**src/rtl/cargador_de_instrucciones_pkg.sv**
```systemverilog
// Shared definitions for the byte-serial instruction loader: FSM state
// encoding, protocol widths and the word-address helper.
package cargador_de_instrucciones_pkg;

    // Width of the big-endian word count that prefixes every session.
    localparam int LEN_WIDTH        = 16;
    // Bytes per instruction word and the derived widths.
    localparam int WORD_BYTES       = 4;
    localparam int WORD_BITS        = WORD_BYTES * 8;
    localparam int BYTE_INDEX_WIDTH = $clog2(WORD_BYTES);

    typedef logic [LEN_WIDTH-1:0] longitud_t;

    typedef enum logic [2:0] {
        IDLE   = 3'd0,
        LEN_HI = 3'd1,
        LEN_LO = 3'd2,
        BYTES  = 3'd3,
        WRITE  = 3'd4,
        DONE   = 3'd5,
        ERROR  = 3'd6
    } estado_t;

    // Byte address of word 'index' relative to 'base'; wraps in 32 bits.
    function automatic logic [31:0] word_address(input logic [31:0] base,
                                                 input longitud_t   index);
        return base + {{(32 - LEN_WIDTH - 2){1'b0}}, index, 2'b00};
    endfunction

endpackage

```
**src/rtl/cargador_de_instrucciones_ensamblador_de_palabra.sv**
```systemverilog
// Big-endian word assembler: shifts stream bytes in from the low end so the
// first byte of a word ends up in the top byte lane.
module ensamblador_de_palabra
    import cargador_de_instrucciones_pkg::*;
(
    input  logic                        clk,
    input  logic                        reset,
    input  logic                        i_clear,
    input  logic                        i_shift,
    input  logic [7:0]                  i_byte,
    output logic [WORD_BITS-1:0]        o_word,
    output logic [BYTE_INDEX_WIDTH-1:0] o_index,
    output logic                        o_last_byte,
    output logic                        o_word_complete
);

    // The byte being shifted in this cycle completes the word.
    assign o_last_byte = (o_index == BYTE_INDEX_WIDTH'(WORD_BYTES - 1));

    // Shift register, byte index (wraps 3->0) and completion flag.
    always_ff @(posedge clk or negedge reset) begin
        if (!reset) begin
            o_word          <= '0;
            o_index         <= '0;
            o_word_complete <= 1'b0;
        end else if (i_clear) begin
            o_index         <= '0;
            o_word_complete <= 1'b0;
        end else if (i_shift) begin
            o_word          <= {o_word[WORD_BITS-9:0], i_byte};
            o_index         <= o_index + 1'b1;
            o_word_complete <= o_last_byte;
        end
    end

endmodule

```
**src/rtl/cargador_de_instrucciones.sv**
```systemverilog
// Byte-serial program loader: takes a length-prefixed byte stream, writes
// big-endian instruction words into instruction memory one per WRITE cycle,
// and keeps the CPU held until a program has loaded successfully.
module cargador_de_instrucciones
    import cargador_de_instrucciones_pkg::*;
#(
    parameter logic [31:0] BASE_ADDRESS = 32'h0000_0000,
    parameter int          MAX_WORDS    = 256
) (
    input  logic        clk,
    input  logic        reset,
    input  logic        i_start,
    input  logic [7:0]  i_byte,
    input  logic        i_byte_valid,
    output logic        o_byte_ready,
    output logic        o_mem_write_enable,
    output logic [31:0] o_mem_address,
    output logic [31:0] o_mem_data,
    output logic        o_cpu_hold,
    output logic        o_done,
    output logic        o_error,
    output logic [15:0] o_words_loaded
);

    localparam logic [LEN_WIDTH:0] MAX_LEN = (LEN_WIDTH + 1)'(MAX_WORDS);

    estado_t                     state;
    estado_t                     next_state;
    longitud_t                   length;
    longitud_t                   length_next;
    logic                        accept;
    logic                        start_session;
    logic                        asm_clear;
    logic                        asm_shift;
    logic [WORD_BITS-1:0]        asm_word;
    logic [BYTE_INDEX_WIDTH-1:0] asm_index;
    logic                        asm_last_byte;
    logic                        asm_word_complete;

    // A byte moves only when both sides agree on the same edge.
    assign accept        = i_byte_valid & o_byte_ready;
    // i_start is honoured only when no session is in flight.
    assign start_session = i_start &&
                           (state == IDLE || state == DONE || state == ERROR);
    // Full count as it will be once the low byte lands this cycle.
    assign length_next   = {length[LEN_WIDTH-1:8], i_byte};
    assign asm_shift     = (state == BYTES) && accept;
    assign asm_clear     = start_session || (state == WRITE);

    ensamblador_de_palabra u_ensamblador (
        .clk             (clk),
        .reset           (reset),
        .i_clear         (asm_clear),
        .i_shift         (asm_shift),
        .i_byte          (i_byte),
        .o_word          (asm_word),
        .o_index         (asm_index),
        .o_last_byte     (asm_last_byte),
        .o_word_complete (asm_word_complete)
    );

    // State register.
    always_ff @(posedge clk or negedge reset) begin
        // NOTE: sequential state uses <= so every flop samples pre-edge values.
        if (!reset) state <= IDLE;
        else        state <= next_state;
    end

    // Session length, latched high byte first.
    always_ff @(posedge clk or negedge reset) begin
        if (!reset) begin
            length <= '0;
        end else if (accept && state == LEN_HI) begin
            length[LEN_WIDTH-1:8] <= i_byte;
        end else if (accept && state == LEN_LO) begin
            length[7:0] <= i_byte;
        end
    end

    // Words written this session; also the address offset of the next write.
    always_ff @(posedge clk or negedge reset) begin
        if (!reset)              o_words_loaded <= '0;
        else if (start_session)  o_words_loaded <= '0;
        else if (state == WRITE) o_words_loaded <= o_words_loaded + 1'b1;
    end

    // Next-state logic.
    always_comb begin
        // NOTE: default first so every path assigns and no latch is inferred.
        next_state = state;
        case (state)
            IDLE, DONE, ERROR: begin
                if (i_start) next_state = LEN_HI;
            end
            LEN_HI: begin
                if (accept) next_state = LEN_LO;
            end
            LEN_LO: begin
                if (accept) begin
                    if (length_next == '0)                    next_state = DONE;
                    else if ({1'b0, length_next} > MAX_LEN)   next_state = ERROR;
                    else                                      next_state = BYTES;
                end
            end
            BYTES: begin
                if (accept && asm_last_byte) next_state = WRITE;
            end
            WRITE: begin
                if (o_words_loaded + 1'b1 == length) next_state = DONE;
                else                                 next_state = BYTES;
            end
            default: next_state = IDLE;
        endcase
    end

    // Outputs decoded from the registered state.
    always_comb begin
        o_byte_ready       = (state == LEN_HI) || (state == LEN_LO) || (state == BYTES);
        o_mem_write_enable = (state == WRITE) && asm_word_complete;
        o_mem_data         = o_mem_write_enable ? asm_word : '0;
        o_mem_address      = word_address(BASE_ADDRESS, o_words_loaded);
        o_cpu_hold         = (state != DONE);
        o_done             = (state == DONE);
        o_error            = (state == ERROR);
    end

    // The index is consumed through asm_last_byte; keep it visible for debug.
    logic unused_index;
    assign unused_index = ^asm_index;

endmodule

```
**config.mk**
```make
export PLATFORM = asap7
export DESIGN_NAME = cargador_de_instrucciones
export DESIGN_NICKNAME = d
export VERILOG_FILES = /design/src/rtl/cargador_de_instrucciones_pkg.sv /design/src/rtl/cargador_de_instrucciones_ensamblador_de_palabra.sv /design/src/rtl/cargador_de_instrucciones.sv
export SDC_FILE = /design/constraint.sdc
export NUM_CORES = 1
export LEC_CHECK = 0
export ABC_CLOCK_PERIOD_IN_PS = 485
export BUFFER_PORTS_ARGS = -buffer_cell BUFx2_ASAP7_75t_R
export CORE_MARGIN = 0.5
export CORE_UTILIZATION = 55
export CORNER = TC
export CTS_CLUSTER_SIZE = 14
export DETAILED_ROUTE_END_ITERATION = 10
export PLACE_DENSITY = 0.9
export REMOVE_ABC_BUFFERS = 1
export SYNTH_ARGS = -nofsm -noshare
export SYNTH_HDL_FRONTEND = slang
export SYNTH_SLANG_ARGS = --single-unit
```
**constraint.sdc**
```tcl
# times in ps, capacitances in fF
create_clock -name clk -period 485 [get_ports clk]
set_clock_uncertainty 10 [all_clocks]
set_input_delay 24.25 -clock clk [delete_from_list [all_inputs] [get_ports clk]]
set_output_delay 24.25 -clock clk [all_outputs]
set_load 1 [all_outputs]
```
Word-level counts from Yosys, hierarchy flattened

Index checks and enable logic that the tools add are counted.

Add/sub/neg operators: 2
Order comparisons: 1
Eq/ne operators: 13
Mux-type cells: 15
Bitwise gates (word level): 3
Reduce and logical (&&, ||, !) cells: 19

Operator list:

| cell                                                            | number |
|---|---|
| 2-to-1 mux 16 bit                                               | 2 |
| 2-to-1 mux 32 bit                                               | 1 |
| 2-to-1 mux 3 bit                                                | 7 |
| adder 16 x 1 -> 16 bit (second input constant)                  | 1 |
| equality test 16 bit                                            | 1 |
| greater-than comparator 16 x 9 -> 1 bit (second input constant) | 1 |
| logical NOT 16 bit                                              | 1 |
| one-hot mux 3 bit (5 select lines)                              | 1 |
| equality test 3 bit (second input constant)                     | 3 |
| equality test 3 x 2 -> 1 bit (second input constant)            | 2 |
| logical AND 1 bit                                               | 6 |
| inequality test 2 bit (second input constant)                   | 3 |
| logical OR 1 bit                                                | 5 |
| 2-to-1 mux 2 bit                                                | 2 |
| AND reduction 2 bit                                             | 2 |
| AND reduction 4 bit                                             | 1 |
| nonzero test 2 bit                                              | 2 |
| equality test 3 x 1 -> 1 bit (second input constant)            | 1 |
| logical NOT 3 bit                                               | 1 |
| inequality test 3 bit (second input constant)                   | 1 |
| OR reduction 3 bit                                              | 1 |
| adder 2 x 1 -> 2 bit (second input constant)                    | 1 |
| equality test 2 bit (second input constant)                     | 1 |
| 2-to-1 mux 1 bit                                                | 2 |
| 3 further kinds                                                 | 4 |

Register bits after elaboration: 70
Input port bits: 12
Output and inout bits: 85
Word-level logic and storage cells: 60

Depth between registers and ports, before layout

Gate-level depths: netlist of run 1.

Word-level depth: 7
Gate-level depth with buffers: 10

By module

Synthesis of run 1 repeated with hierarchy kept, for this count alone.

Cell total of the unflattened synthesis: 488
Area, all modules: 64.560 um^2

Modules (own cells, without submodules):

| module                    | times used | cells each | area each (um^2) | seq. area each (um^2) |
|---|---|---|---|---|
| cargador_de_instrucciones | 1          | 332        | 41.276           | 13.268 |
| ensamblador_de_palabra    | 1          | 156        | 23.284           | 13.268 |

Worst setup path after synthesis of run 1

OpenSTA, ideal clock, no wires.

Path kind: reg-to-reg
From: reg o_words_loaded[1]
To: reg state[2]
Setup time: 18.8 ps
Data arrival time: 327.8 ps
Required time: 456.2 ps
Setup slack: 128.4 ps
Stages on the path, launching flop included: 9
Buffers on the path: 1
Path through: DFFASRHQNx1 -> OR4x1 -> BUFx6f -> OR5x1 -> OA211x2 -> AO21x1 -> OAI22x1 -> AND4x1 -> AO21x2

Cells in the longest elaborated chain, start to end: 4

Ends and longest elaborated chain:

| element                            | RTL line                         | RTL |
|---|---|---|
| start: declaration                 | cargador_de_instrucciones.sv:22  | `output logic [15:0] o_words_loaded` |
| start signal: assignment           | cargador_de_instrucciones.sv:84  | `else if (state == WRITE) o_words_loaded <= o_words_loaded + 1'b1;` |
| adder 16 x 1 -> 16 bit             | cargador_de_instrucciones.sv:109 | `if (o_words_loaded + 1'b1 == length) next_state = DONE;` |
| equality test 16 bit               | cargador_de_instrucciones.sv:109 |  |
| 2-to-1 mux 3 bit                   | cargador_de_instrucciones.sv:109 |  |
| one-hot mux 3 bit (5 select lines) | cargador_de_instrucciones.sv:91  | `case (state)` |
| end signal: assignment             | cargador_de_instrucciones.sv:66  | `else state <= next_state;` |
| end: declaration                   | cargador_de_instrucciones.sv:27  | `estado_t state;` |

No other way between the ends.
A chain may end at the register's enable or synchronous reset.

Worst setup path after layout of run 1

From: reg state[0]
To: out o_mem_data[2]

Cells in the longest elaborated chain, start to end: 3

Ends and longest elaborated chain:

| element             | RTL line                         | RTL |
|---|---|---|
| equality test 3 bit | cargador_de_instrucciones.sv:119 | `o_mem_write_enable = (state == WRITE) && asm_word_complete;` |
| logical AND 1 bit   | cargador_de_instrucciones.sv:119 |  |
| 2-to-1 mux 32 bit   | cargador_de_instrucciones.sv:120 | `o_mem_data = o_mem_write_enable ? asm_word : '0;` |
| end: declaration    | cargador_de_instrucciones.sv:18  | `output logic [31:0] o_mem_data,` |

No other way between the ends.

==> results of run 1 <==
## logic make-up (layout without fill, tap and decap cells)
group | count (synthesis) | count (layout) | share of synthesized area, %
simple gates | 156 | 156 | 23.4
flops | 70 | 70 | 43.5
buf+inv | 89 | 153 | 9.44
compound gates | 103 | 103 | 18.3
xor+xnor | 20 | 20 | 5.26
other cells | 2 | 86 | 0.143
## area by class of cell
cell class / count / area, sq um
multi-input cells: 279 / 28.6
fillers: 517 / 35.2
clock buffers: 10 / 0.860
well taps: 76 / 2.22
clock inverters: 6 / 1.05
inverters: 29 / 1.27
tie cells: 86 / 3.76
repair buffers: 108 / 7.93
flip-flops and latches: 70 / 26.5
## registers in the layout (all words and copies together), names as in the netlist
register and cells:
length 16, o_words_loaded 16, state 3, u_ensamblador.o_index 2, u_ensamblador.o_word 32, u_ensamblador.o_word_complete 1
## routing by layer
layer | vias to the layer above | track usage, % | wire [um] | share of wire, %
M4 | 50 | 2.54 | 132 | 12
M3 | 338 | 21.5 | 563 | 49
M5 | 0 | 2.94 | 33 | 2.9
M7 | - | 0 | 0 | 0
M6 | 0 | 0 | 0 | 0
M1 | 1627 | - | - | -
M2 | 2413 | 25.1 | 412 | 36
## per-stage QoR
stage          instance area (sq um)  util [%]  hold WS [ps]  std cells  power (mW)
2_1_floorplan                   60.2         -         -6.91        464       0.580
3_3_place_gp                    68.6      63.8          44.8        624       0.624
3_5_place_dp                    68.6      63.8          45.5        624       0.633
4_1_cts                         72.0      66.9         0.828        660       0.740
5_1_grt                         72.2      67.2         0.991        664       0.767
6_report                        72.2      67.2        -0.977        664       0.742
## worst max-delay path by stage
stage                                   from                              endpoint  slack, ps  cells past startpoint
3_5_place_dp   o_words_loaded[1]$_DFFE_PN0P_                  state[2]$_DFFE_PN0P_         77                      7
5_1_grt                 state[0]$_DFFE_PN0P_                         o_mem_data[1]         31                      5
6_report                state[0]$_DFFE_PN0P_                         o_mem_data[2]         49                      5
3_3_place_gp   o_words_loaded[1]$_DFFE_PN0P_                  state[2]$_DFFE_PN0P_         85                      7
2_1_floorplan           state[0]$_DFFE_PN0P_  u_ensamblador.o_index[0]$_DFFE_PN0P_         93                      4
4_1_cts                 state[0]$_DFFE_PN0P_                         o_mem_data[2]         53                      5
## power by group through the flow
stage                     clock (mW)  combinational, mW  sequential (mW)
after floorplan                    0              0.249            0.331
after global placement             0              0.282            0.342
after detailed placement           0              0.289            0.344
after CTS                      0.107              0.295            0.338
after global routing           0.112              0.310            0.344
final                          0.107              0.296            0.339
## cell usage in the layout (no fill, tap or decap), types with 4 or more instances in the layout
master,instances
AND2x2,30
AND3x1,12
AND4x1,8
AO21x1,37
AOI21x1,29
BUFx2,113
BUFx3,4
DFFASRHQNx1,70
INVx1,29
NAND2x1,9
NOR2x1,60
OA211x2,5
OA21x2,9
OAI21x1,11
OR2x2,11
OR3x1,9
OR4x1,10
TIEHIx1,70
TIELOx1,16
XNOR2x2,14
XOR2x2,6
## critical path, delay by kind of cell (launching register included)
family	cells	cell delay [ps]
buffers and inverters	2	79
AND/OR/NAND/NOR	3	141
flip-flops	1	99
==> metrics.txt, run 1 <==
# TYPE chip_impl_metric gauge
chip_impl_metric{name="cts_buffers",unit=""} 9
chip_impl_metric{name="grt_start_max_net_pins",unit=""} 56
chip_impl_metric{name="place.port_buffers",unit=""} 80
chip_impl_metric{name="timing.max_slew.rel_slack",unit="%"} 21.2
chip_impl_info{name="crit-reg2reg-capture",value="state[2]$_DFFE_PN0P_"} 1
chip_impl_info{name="synth_area_leader_cell",value="DFFASRHQNx1"} 1
chip_impl_info{name="yosys.cell_count.top_type",value="DFFASRHQNx1"} 1
chip_impl_metric{name="first_global_vias",unit=""} 4050
chip_impl_metric{name="global_route_wire_length_before_repair",unit="um"} 1880
chip_impl_info{name="clock_tree.root_cell",value="BUFx2"} 1
chip_impl_metric{name="design.portCount",unit=""} 97
chip_impl_metric{name="timing.final.max_slew_violations",unit=""} 0
chip_impl_metric{name="drc",unit=""} 0
chip_impl_metric{name="cts_hold_buf",unit=""} 20
chip_impl_metric{name="vdd_ir_drop_max",unit="mV"} 4.64
chip_impl_metric{name="powerDensity",unit="mW/mm^2"} 10300
chip_impl_metric{name="worstSkewPairLatency",unit="ps"} 66
chip_impl_metric{name="final_min_period_over_clock_period",unit="%"} 89.8
chip_impl_metric{name="number_of_diodes_added_for_antenna_fixing",unit=""} 0
chip_impl_metric{name="cts_resized",unit=""} 0
chip_impl_metric{name="clock-sinks",unit=""} 70
chip_impl_info{name="worst_hold_path_class",value="primary input to async pin"} 1
chip_impl_info{name="commonest_register_cell_after_synthesis",value="DFFASRHQNx1"} 1
chip_impl_metric{name="postSynthRegisterBits",unit=""} 70
chip_impl_info{name="rsz_0062_raised_after_global_routing",value="no"} 1
chip_impl_metric{name="area_delta_synth_final",unit="%"} 18.4
chip_impl_metric{name="drt_first_pass_iters",unit=""} 2
chip_impl_metric{name="detailed_place_hpwl",unit="um"} 821
chip_impl_metric{name="internal_power",unit="uW"} 440
chip_impl_metric{name="avgSynthCellArea",unit="sq um"} 0.139
chip_impl_info{name="rr_startpoint",value="o_words_loaded[1]$_DFFE_PN0P_"} 1
chip_impl_metric{name="switching_power",unit="uW"} 302
chip_impl_metric{name="rrSetupSlack",unit="ps"} 64
chip_impl_info{name="worstSetupPathType",value="register to output port"} 1
chip_impl_info{name="critPathSlowestCell",value="DFFASRHQNx1"} 1
chip_impl_metric{name="final_nets",unit=""} 595
chip_impl_info{name="yosys-top-cells-area",value="DFFASRHQNx1, NOR2x1, BUFx2, AOI21x1, AO21x1"} 1
chip_impl_metric{name="p_comb_share",unit="%"} 39.9
chip_impl_metric{name="timing.final.hold_violations",unit=""} 5
chip_impl_metric{name="grt_use_total",unit="%"} 10.6
chip_impl_metric{name="gp_congestion",unit=""} 0.553
chip_impl_metric{name="synth_cell_type_count",unit=""} 32
chip_impl_info{name="tritoncts_clock_tree",value="done"} 1
chip_impl_metric{name="critPathMaxFanout",unit=""} 33
chip_impl_info{name="failed_checks",value="negative hold slack"} 1
chip_impl_metric{name="drt_iter0_markers",unit=""} 76
chip_impl_metric{name="post_drt_wl_per_cell",unit="um"} 1.72
chip_impl_metric{name="timing.fmax",unit="MHz"} 2300
chip_impl_metric{name="chipHeight",unit="um"} 11.5
chip_impl_info{name="crit_path_start_kind",value="register"} 1
chip_impl_metric{name="setup_viol",unit=""} 0
chip_impl_metric{name="clk_transition_reported_paths",unit="ps"} 42
chip_impl_info{name="critical_path.endpoint_type",value="output port"} 1
chip_impl_metric{name="preCtsSetupSlack",unit="ps"} 76.7
chip_impl_metric{name="num_vias",unit=""} 4428
chip_impl_metric{name="critical_path.max_stage_delay",unit="ps"} 99
chip_impl_metric{name="num_rows",unit=""} 38
chip_impl_metric{name="power.clock.fraction",unit="%"} 14.4
chip_impl_metric{name="floorplan.die_area",unit="sq um"} 133
chip_impl_metric{name="starting_density_of_the_core",unit="%"} 56.8
chip_impl_metric{name="synth.yosys.seq_area_share",unit="%"} 43.5
chip_impl_metric{name="number_of_warnings_printed_during_yosys_synthesis",unit=""} 1
chip_impl_metric{name="mapped_cells",unit=""} 440
chip_impl_metric{name="ctsHtreeMaxLevel",unit=""} 3
chip_impl_metric{name="max-clock-path-buffers",unit=""} 2
chip_impl_metric{name="yosysTopAreaCellShare",unit="%"} 43.5
chip_impl_metric{name="rr_worst_depth",unit=""} 7
chip_impl_metric{name="netlist_area",unit="sq um"} 61.0
chip_impl_metric{name="totalNegativeSetupSlack",unit="ps"} 0
chip_impl_info{name="status",value="finished, violations left"} 1
chip_impl_metric{name="detail_route.wirelength",unit="um"} 1140
chip_impl_metric{name="chipWidth",unit="um"} 11.5
chip_impl_metric{name="final.min_clock_period",unit="ps"} 436
chip_impl_metric{name="tightest_slew",unit="ps"} 252
chip_impl_info{name="post_synth_most_frequent_cells",value="DFFASRHQNx1, NOR2x1, BUFx2"} 1
chip_impl_metric{name="fraction_of_final_layout_cells_sized_beyond_drive_strength_1",unit="%"} 34.2
chip_impl_metric{name="crit_required",unit="ps"} 451
chip_impl_metric{name="postLayoutSetupSlackWorst",unit="ps"} 49.4
chip_impl_metric{name="whs",unit="ps"} -0.977
chip_impl_metric{name="synth_async_sr_flop_share",unit="%"} 100
chip_impl_metric{name="drtAntennaViolNets",unit=""} 0
chip_impl_metric{name="gr-total-overflow",unit=""} 0
chip_impl_metric{name="power.share.switching",unit="%"} 40.7
chip_impl_metric{name="sequential_power_share",unit="%"} 45.7
chip_impl_metric{name="avgViaCountPerCell",unit=""} 6.67
chip_impl_metric{name="max_cap_violations",unit=""} 0
chip_impl_metric{name="worst_ep_arrival_time",unit="ps"} 401
chip_impl_info{name="worstPathCellList",value="INVx1 -> OR3x1 -> OR2x2 -> NOR2x1 -> BUFx2"} 1
chip_impl_metric{name="postCtsSetupBuffers",unit=""} 0
chip_impl_metric{name="leakagePower",unit="nW"} 52.6
chip_impl_metric{name="core_region_area",unit="sq um"} 107
(Power assumes the default switching activity.)
==> run 2: changes to the inputs <==
--- a/config.mk
+++ b/config.mk
@@ -7,12 +7,14 @@
 export LEC_CHECK = 0
 export ABC_CLOCK_PERIOD_IN_PS = 485
 export BUFFER_PORTS_ARGS = -buffer_cell BUFx2_ASAP7_75t_R
+export CELL_PAD_IN_SITES_DETAIL_PLACEMENT = 1
+export CELL_PAD_IN_SITES_GLOBAL_PLACEMENT = 1
 export CORE_MARGIN = 0.5
-export CORE_UTILIZATION = 55
+export CORE_UTILIZATION = 44
 export CORNER = TC
 export CTS_CLUSTER_SIZE = 14
 export DETAILED_ROUTE_END_ITERATION = 10
-export PLACE_DENSITY = 0.9
+export PLACE_DENSITY = 0.91
 export REMOVE_ABC_BUFFERS = 1
 export SYNTH_ARGS = -nofsm -noshare
 export SYNTH_HDL_FRONTEND = slang
==> run 2 against run 1 <==
Compared with the run above: the flow now finishes without violations; via count down 1.9%; cell area down 0.36%; sequential cell count unchanged; highest routed layer unchanged; worst hold slack better by 8.9 ps; setup slack better by 7.0 ps; critical path type unchanged; power up 0.86%.
==> metrics.txt, run 2 (same netlist as run 1, synthesis figures left out) <==
# TYPE chip_impl_metric gauge
chip_impl_metric{name="design_area_final",unit="sq um"} 72.0
chip_impl_metric{name="floorplan.die_area",unit="sq um"} 163
chip_impl_metric{name="grt_start_max_net_pins",unit=""} 44
chip_impl_metric{name="drt_iter0_markers",unit=""} 69
chip_impl_metric{name="m3_layer_wire_length_in_the_routed_design",unit="um"} 619
chip_impl_metric{name="area.sequential",unit="sq um"} 26.5
chip_impl_metric{name="design.portCount",unit=""} 97
chip_impl_metric{name="rrSetupSlack",unit="ps"} 70
chip_impl_metric{name="timing.max_slew.rel_slack",unit="%"} 40.2
chip_impl_metric{name="max_cap_violations",unit=""} 0
chip_impl_metric{name="detailed_place_hpwl",unit="um"} 908
chip_impl_metric{name="avgViaCountPerCell",unit=""} 6.49
chip_impl_metric{name="fillers",unit=""} 977
chip_impl_metric{name="place.port_buffers",unit=""} 80
chip_impl_metric{name="postLayoutSetupSlackWorst",unit="ps"} 56.3
chip_impl_metric{name="detail_route.wirelength",unit="um"} 1240
chip_impl_metric{name="critPathMaxFanout",unit=""} 33
chip_impl_info{name="top_reg_by_flops",value="u_ensamblador.o_word"} 1
chip_impl_metric{name="worst_ep_arrival_time",unit="ps"} 394
chip_impl_info{name="critical_path.endpoint_type",value="output port"} 1
chip_impl_metric{name="totalNegativeSetupSlack",unit="ps"} 0
chip_impl_info{name="holdCritStartpoint",value="i_byte[2]"} 1
chip_impl_metric{name="finish.cell_count_without_fillers",unit=""} 670
chip_impl_metric{name="drt_first_pass_iters",unit=""} 3
chip_impl_info{name="clock_tree.root_cell",value="BUFx4"} 1
chip_impl_metric{name="final.min_clock_period",unit="ps"} 429
chip_impl_metric{name="preCtsSetupSlack",unit="ps"} 75.2
chip_impl_metric{name="timing.final.max_slew_violations",unit=""} 0
chip_impl_metric{name="max-clock-path-buffers",unit=""} 2
chip_impl_info{name="worst_hold_path_class",value="primary input to register"} 1
chip_impl_metric{name="drc",unit=""} 0
chip_impl_metric{name="grt_use_total",unit="%"} 9.79
chip_impl_metric{name="clk_transition_reported_paths",unit="ps"} 24
chip_impl_metric{name="cts_buffers",unit=""} 9
chip_impl_metric{name="clock-sinks",unit=""} 70
chip_impl_metric{name="core_region_area",unit="sq um"} 136
chip_impl_metric{name="first_global_vias",unit=""} 4277
chip_impl_metric{name="number_of_diodes_added_for_antenna_fixing",unit=""} 0
chip_impl_metric{name="area_taken_by_multi_input_logic_gates",unit="sq um"} 28.6
chip_impl_metric{name="num_rows",unit=""} 43
chip_impl_metric{name="num_vias",unit=""} 4346
chip_impl_info{name="layout_commonest_cell",value="BUFx2"} 1
chip_impl_metric{name="m4_wl",unit="um"} 108
chip_impl_info{name="crit_path_start_kind",value="register"} 1
chip_impl_info{name="largest_registers",value="u_ensamblador.o_word: 32 flops, length: 16 flops, o_words_loaded: 16 flops"} 1
chip_impl_metric{name="drtAntennaViolNets",unit=""} 0
chip_impl_metric{name="chipWidth",unit="um"} 12.8
chip_impl_metric{name="fraction_of_final_layout_cells_sized_beyond_drive_strength_1",unit="%"} 33.7
chip_impl_info{name="rr_startpoint",value="o_words_loaded[1]$_DFFE_PN0P_"} 1
chip_impl_metric{name="hold_path_depth",unit=""} 4
chip_impl_metric{name="starting_density_of_the_core",unit="%"} 44.8
chip_impl_metric{name="gr-total-overflow",unit=""} 0
chip_impl_metric{name="powerDensity",unit="mW/mm^2"} 10400
chip_impl_metric{name="worstSkewPairLatency",unit="ps"} 65
chip_impl_info{name="worstSetupPathType",value="register to output port"} 1
chip_impl_info{name="whs_endpoint",value="length[10]$_DFFE_PN0P_"} 1
chip_impl_metric{name="postPlaceCellArea",unit="sq um"} 68.9
chip_impl_metric{name="post_drt_wl_per_cell",unit="um"} 1.86
chip_impl_metric{name="timing.final.hold_violations",unit=""} 0
chip_impl_metric{name="timing.fmax",unit="MHz"} 2330
chip_impl_metric{name="max_reg_flops",unit=""} 32
chip_impl_metric{name="ctsHtreeMaxLevel",unit=""} 3
chip_impl_info{name="status",value="complete, no violations"} 1
chip_impl_metric{name="crit_required",unit="ps"} 451
chip_impl_metric{name="report.power.total",unit="uW"} 748
chip_impl_metric{name="rr_worst_depth",unit=""} 7
chip_impl_metric{name="leakagePower",unit="nW"} 52.6
chip_impl_info{name="layout_common_cells",value="BUFx2, DFFASRHQNx1, TIEHIx1"} 1
chip_impl_metric{name="place.detailed.instances",unit=""} 634
chip_impl_info{name="rsz_0062_raised_after_global_routing",value="no"} 1
chip_impl_metric{name="global_route_wire_length_before_repair",unit="um"} 2060
chip_impl_metric{name="chipHeight",unit="um"} 12.8
chip_impl_metric{name="wirelength_m2",unit="um"} 478
chip_impl_metric{name="setup_viol",unit=""} 0
chip_impl_info{name="tritoncts_clock_tree",value="done"} 1
chip_impl_metric{name="final_min_period_over_clock_period",unit="%"} 88.4
chip_impl_metric{name="tightest_slew",unit="ps"} 192
chip_impl_metric{name="gp_congestion",unit=""} 0.549
chip_impl_metric{name="final_nets",unit=""} 591
chip_impl_metric{name="vdd_ir_drop_max",unit="mV"} 3.15
chip_impl_info{name="crit-reg2reg-capture",value="state[2]$_DFFE_PN0P_"} 1
chip_impl_metric{name="area_delta_synth_final",unit="%"} 18.0
run 2: cell count changes in the layout (fill, tap and decap cells not counted), sizes merged:
cell     before  now
BUF         118  114
CKINVDC       2    0
INV          33   35
run 2: worst max path at each step:
stage,start,to,slack [ps],depth (start not counted)
floorplan,state[0]$_DFFE_PN0P_,u_ensamblador.o_index[0]$_DFFE_PN0P_,93,4
global placement,o_words_loaded[1]$_DFFE_PN0P_,state[2]$_DFFE_PN0P_,83,7
detailed placement,o_words_loaded[1]$_DFFE_PN0P_,state[2]$_DFFE_PN0P_,75,7
CTS,state[0]$_DFFE_PN0P_,o_mem_data[4],57,5
global route,state[0]$_DFFE_PN0P_,o_mem_data[9],35,5
finish,state[0]$_DFFE_PN0P_,o_mem_data[9],56,5
run 2: routing by layer:
layer / track usage [%] / vias up / share of wire [%]
M1: - / 1619 / -
M2: 22.2 / 2399 / 38
M3: 20.1 / 276 / 50
M4: 2.64 / 52 / 8.7
M5: 3.02 / 0 / 3.0
M6: 0 / 0 / 0
M7: 0 / - / 0
run 2: timing repair:
item	in CTS	in global routing
gates resized for setup	0	0
endpoints found under the hold margin	67	0
hold buffers	20	0
setup buffers	0	0
run 2: area by class of cell:
cell class | instances | area share [%]
Multi-Input combinational cell | 279 | 39.8
Sequential cell | 70 | 36.9
Timing Repair Buffer | 104 | 10.6
Tie cell | 86 | 5.23
Tap cell | 86 | 3.48
Inverter | 29 | 1.76
Clock buffer | 10 | 1.52
Clock inverter | 6 | 0.770
run 2: stage by stage:
| stage | util [%] | hold slack, ps |
|---|---|---|
| after floorplan | - | -6.91 |
| after global placement | 50.6 | 44.9 |
| after detailed placement | 50.6 | 45.3 |
| after CTS | 52.9 | 5.35 |
| after global routing | 52.9 | 3.38 |
| final | 52.9 | 7.91 |
run 2: critical path, cell delays in order (launching register included):
cell         delay, ps
DFFASRHQNx1         94
INVx1               52
OR3x1               27
OR2x2               87
NOR2x1              29
BUFx2               28
run 2: where the power goes:
group	switching [mW]	total [mW]	internal, mW	leakage [nW]
clock	0.0667	0.114	0.0470	1.98
sequential	0.0866	0.340	0.254	12.0
combinational	0.143	0.294	0.151	38.6
total	0.297	0.748	0.451	52.6
==> run 3: changes to the inputs <==
--- a/config.mk
+++ b/config.mk
@@ -10,11 +10,11 @@
 export CELL_PAD_IN_SITES_DETAIL_PLACEMENT = 1
 export CELL_PAD_IN_SITES_GLOBAL_PLACEMENT = 1
 export CORE_MARGIN = 0.5
-export CORE_UTILIZATION = 44
+export CORE_UTILIZATION = 30
 export CORNER = TC
 export CTS_CLUSTER_SIZE = 14
 export DETAILED_ROUTE_END_ITERATION = 10
-export PLACE_DENSITY = 0.91
+export PLACE_DENSITY = 0.69
 export REMOVE_ABC_BUFFERS = 1
 export SYNTH_ARGS = -nofsm -noshare
 export SYNTH_HDL_FRONTEND = slang
==> run 3 against run 2 <==
Compared with the run above: clock-buffer cell count rose by 1; sequential cell count did not move; worst hold slack got worse by 3.4 ps; final cell count rose by 2.8%; largest cell class unchanged; largest power group unchanged.
==> metrics.txt, run 3 (same netlist as run 1, synthesis figures left out) <==
# TYPE chip_impl_metric gauge
chip_impl_info{name="status",value="complete, no violations"} 1
chip_impl_metric{name="starting_density_of_the_core",unit="%"} 30.6
chip_impl_info{name="critPathSlowestCell",value="DFFASRHQNx1"} 1
chip_impl_metric{name="drc",unit=""} 0
chip_impl_metric{name="place.port_buffers",unit=""} 80
chip_impl_metric{name="post-route-util",unit="%"} 36.3
chip_impl_metric{name="avgViaCountPerCell",unit=""} 6.26
chip_impl_metric{name="critPathMaxFanout",unit=""} 33
chip_impl_metric{name="tightest_slew",unit="ps"} 196
chip_impl_metric{name="clock-sinks",unit=""} 70
chip_impl_metric{name="detail_route.wirelength",unit="um"} 1280
chip_impl_metric{name="final.min_clock_period",unit="ps"} 438
chip_impl_metric{name="wirelength_m2",unit="um"} 541
chip_impl_metric{name="post_drt_wl_per_cell",unit="um"} 1.86
chip_impl_metric{name="floorplan.die_area",unit="sq um"} 233
chip_impl_info{name="worstPathCellList",value="INVx1 -> OR3x1 -> OR2x2 -> NOR2x1 -> BUFx2"} 1
chip_impl_metric{name="detailed_place_hpwl",unit="um"} 938
chip_impl_metric{name="gp_congestion",unit=""} 0.543
chip_impl_info{name="worst_hold_path_class",value="primary input to async pin"} 1
chip_impl_metric{name="setup_viol",unit=""} 0
chip_impl_metric{name="drt_first_pass_iters",unit=""} 3
chip_impl_info{name="clock_tree.root_cell",value="BUFx4"} 1
chip_impl_metric{name="timing.final.hold_violations",unit=""} 0
chip_impl_metric{name="final_nets",unit=""} 592
chip_impl_metric{name="fraction_of_final_layout_cells_sized_beyond_drive_strength_1",unit="%"} 33.8
chip_impl_metric{name="critical_path.max_stage_delay",unit="ps"} 94
chip_impl_metric{name="postLayoutSetupSlackWorst",unit="ps"} 46.8
chip_impl_metric{name="m4_wl",unit="um"} 100
chip_impl_metric{name="area_delta_synth_final",unit="%"} 18.7
chip_impl_info{name="tritoncts_clock_tree",value="done"} 1
chip_impl_metric{name="cts_hold_buf",unit=""} 21
chip_impl_metric{name="num_vias",unit=""} 4313
chip_impl_metric{name="m3_layer_wire_length_in_the_routed_design",unit="um"} 603
chip_impl_metric{name="design.portCount",unit=""} 97
chip_impl_metric{name="finish.cell_count_without_fillers",unit=""} 689
chip_impl_metric{name="drtAntennaViolNets",unit=""} 0
chip_impl_metric{name="crit_required",unit="ps"} 451
chip_impl_info{name="top_reg_by_flops",value="u_ensamblador.o_word"} 1
chip_impl_metric{name="totalNegativeSetupSlack",unit="ps"} 0
chip_impl_metric{name="chipWidth",unit="um"} 15.3
chip_impl_info{name="layout_commonest_cell",value="BUFx2"} 1
chip_impl_metric{name="core_region_area",unit="sq um"} 199
chip_impl_metric{name="place.detailed.instances",unit=""} 652
chip_impl_info{name="largest_registers",value="u_ensamblador.o_word: 32 flops, length: 16 flops, o_words_loaded: 16 flops"} 1
chip_impl_info{name="critical_path.endpoint_type",value="output port"} 1
chip_impl_metric{name="global_route_wire_length_before_repair",unit="um"} 2020
chip_impl_metric{name="timing.max_slew.rel_slack",unit="%"} 38.6
chip_impl_metric{name="drt_iter0_markers",unit=""} 112
chip_impl_metric{name="clk_transition_reported_paths",unit="ps"} 23
chip_impl_metric{name="rrSetupSlack",unit="ps"} 69
chip_impl_metric{name="powerDensity",unit="mW/mm^2"} 10200
chip_impl_info{name="layout_common_cells",value="BUFx2, DFFASRHQNx1, TIEHIx1"} 1
chip_impl_metric{name="ctsHtreeMaxLevel",unit=""} 3
chip_impl_metric{name="timing.final.max_slew_violations",unit=""} 0
chip_impl_metric{name="max_cap_violations",unit=""} 0
chip_impl_metric{name="grt_use_total",unit="%"} 6.86
chip_impl_info{name="worstSetupPathType",value="register to output port"} 1
chip_impl_metric{name="max-clock-path-buffers",unit=""} 2
chip_impl_metric{name="cts_resized",unit=""} 0
chip_impl_metric{name="postCtsSetupBuffers",unit=""} 0
chip_impl_metric{name="max_reg_flops",unit=""} 32
chip_impl_metric{name="worstSkewPairLatency",unit="ps"} 64
chip_impl_metric{name="gr-total-overflow",unit=""} 0
chip_impl_metric{name="vdd_ir_drop_max",unit="mV"} 2.19
chip_impl_metric{name="preCtsSetupSlack",unit="ps"} 73.5
chip_impl_metric{name="cts_buffers",unit=""} 9
chip_impl_metric{name="final_min_period_over_clock_period",unit="%"} 90.3
chip_impl_metric{name="timing.fmax",unit="MHz"} 2280
chip_impl_info{name="crit_path_start_kind",value="register"} 1
chip_impl_metric{name="worst_ep_arrival_time",unit="ps"} 404
chip_impl_metric{name="grt_start_max_net_pins",unit=""} 42
chip_impl_metric{name="leakagePower",unit="nW"} 52.4
chip_impl_metric{name="first_global_vias",unit=""} 4098
chip_impl_metric{name="report.power.total",unit="uW"} 738
chip_impl_metric{name="chipHeight",unit="um"} 15.3
chip_impl_metric{name="number_of_diodes_added_for_antenna_fixing",unit=""} 0
chip_impl_info{name="rsz_0062_raised_after_global_routing",value="no"} 1
chip_impl_metric{name="num_rows",unit=""} 52
==> run 3: final timing paths <==
kind / start / end / cells past startpoint
min in group clk: i_byte[2] / length[10]$_DFFE_PN0P_ / 4
max: state[0]$_DFFE_PN0P_ / o_mem_data[3] / 5
max reg2reg: o_words_loaded[1]$_DFFE_PN0P_ / state[2]$_DFFE_PN0P_ / 7
min reg2reg: u_ensamblador.o_word[29]$_DFFE_PN0P_ / u_ensamblador.o_word[29]$_DFFE_PN0P_ / 1
max in group asynchronous: reset / o_words_loaded[15]$_DFFE_PN0P_ / 5
min: reset / length[8]$_DFFE_PN0P_ / 4
==> run 3: metrics by stage <==
stage	hold WS, ps	instance area [sq um]
2_1_floorplan	-6.91	60.2
3_3_place_gp	44.7	69.4
3_5_place_dp	45.5	69.4
4_1_cts	2.37	72.4
5_1_grt	1.62	72.4
6_report	4.53	72.4
==> run 3: final cells by class <==
class	instances	area (sq um)
fillers	1228	127
multi-input cells	279	28.6
flip-flops and latches	70	26.5
repair buffers	105	7.71
tie cells	86	3.76
well taps	104	3.03
inverters	29	1.27
clock buffers	11	1.06
clock inverters	5	0.423
==> run 3: routing by layer <==
metal	part of all wire, %	global-route usage (%)
M2	42	16.2
M3	47	13.2
M4	7.8	2.72
M5	2.7	1.53
M6	0	0
M7	0	0
==> run 3: critical path: cells and delay by family, from the launching register on <==
family,cells,cell delay (ps)
buffers and inverters,2,81
DFF,1,94
and+or+nand+nor,3,144
==> run 3: power breakdown <==
| part | leakage [nW] | internal (mW) | switching (mW) |
|---|---|---|---|
| clock | 1.70 | 0.0424 | 0.0633 |
| sequential | 12.0 | 0.254 | 0.0859 |
| combinational | 38.7 | 0.151 | 0.142 |
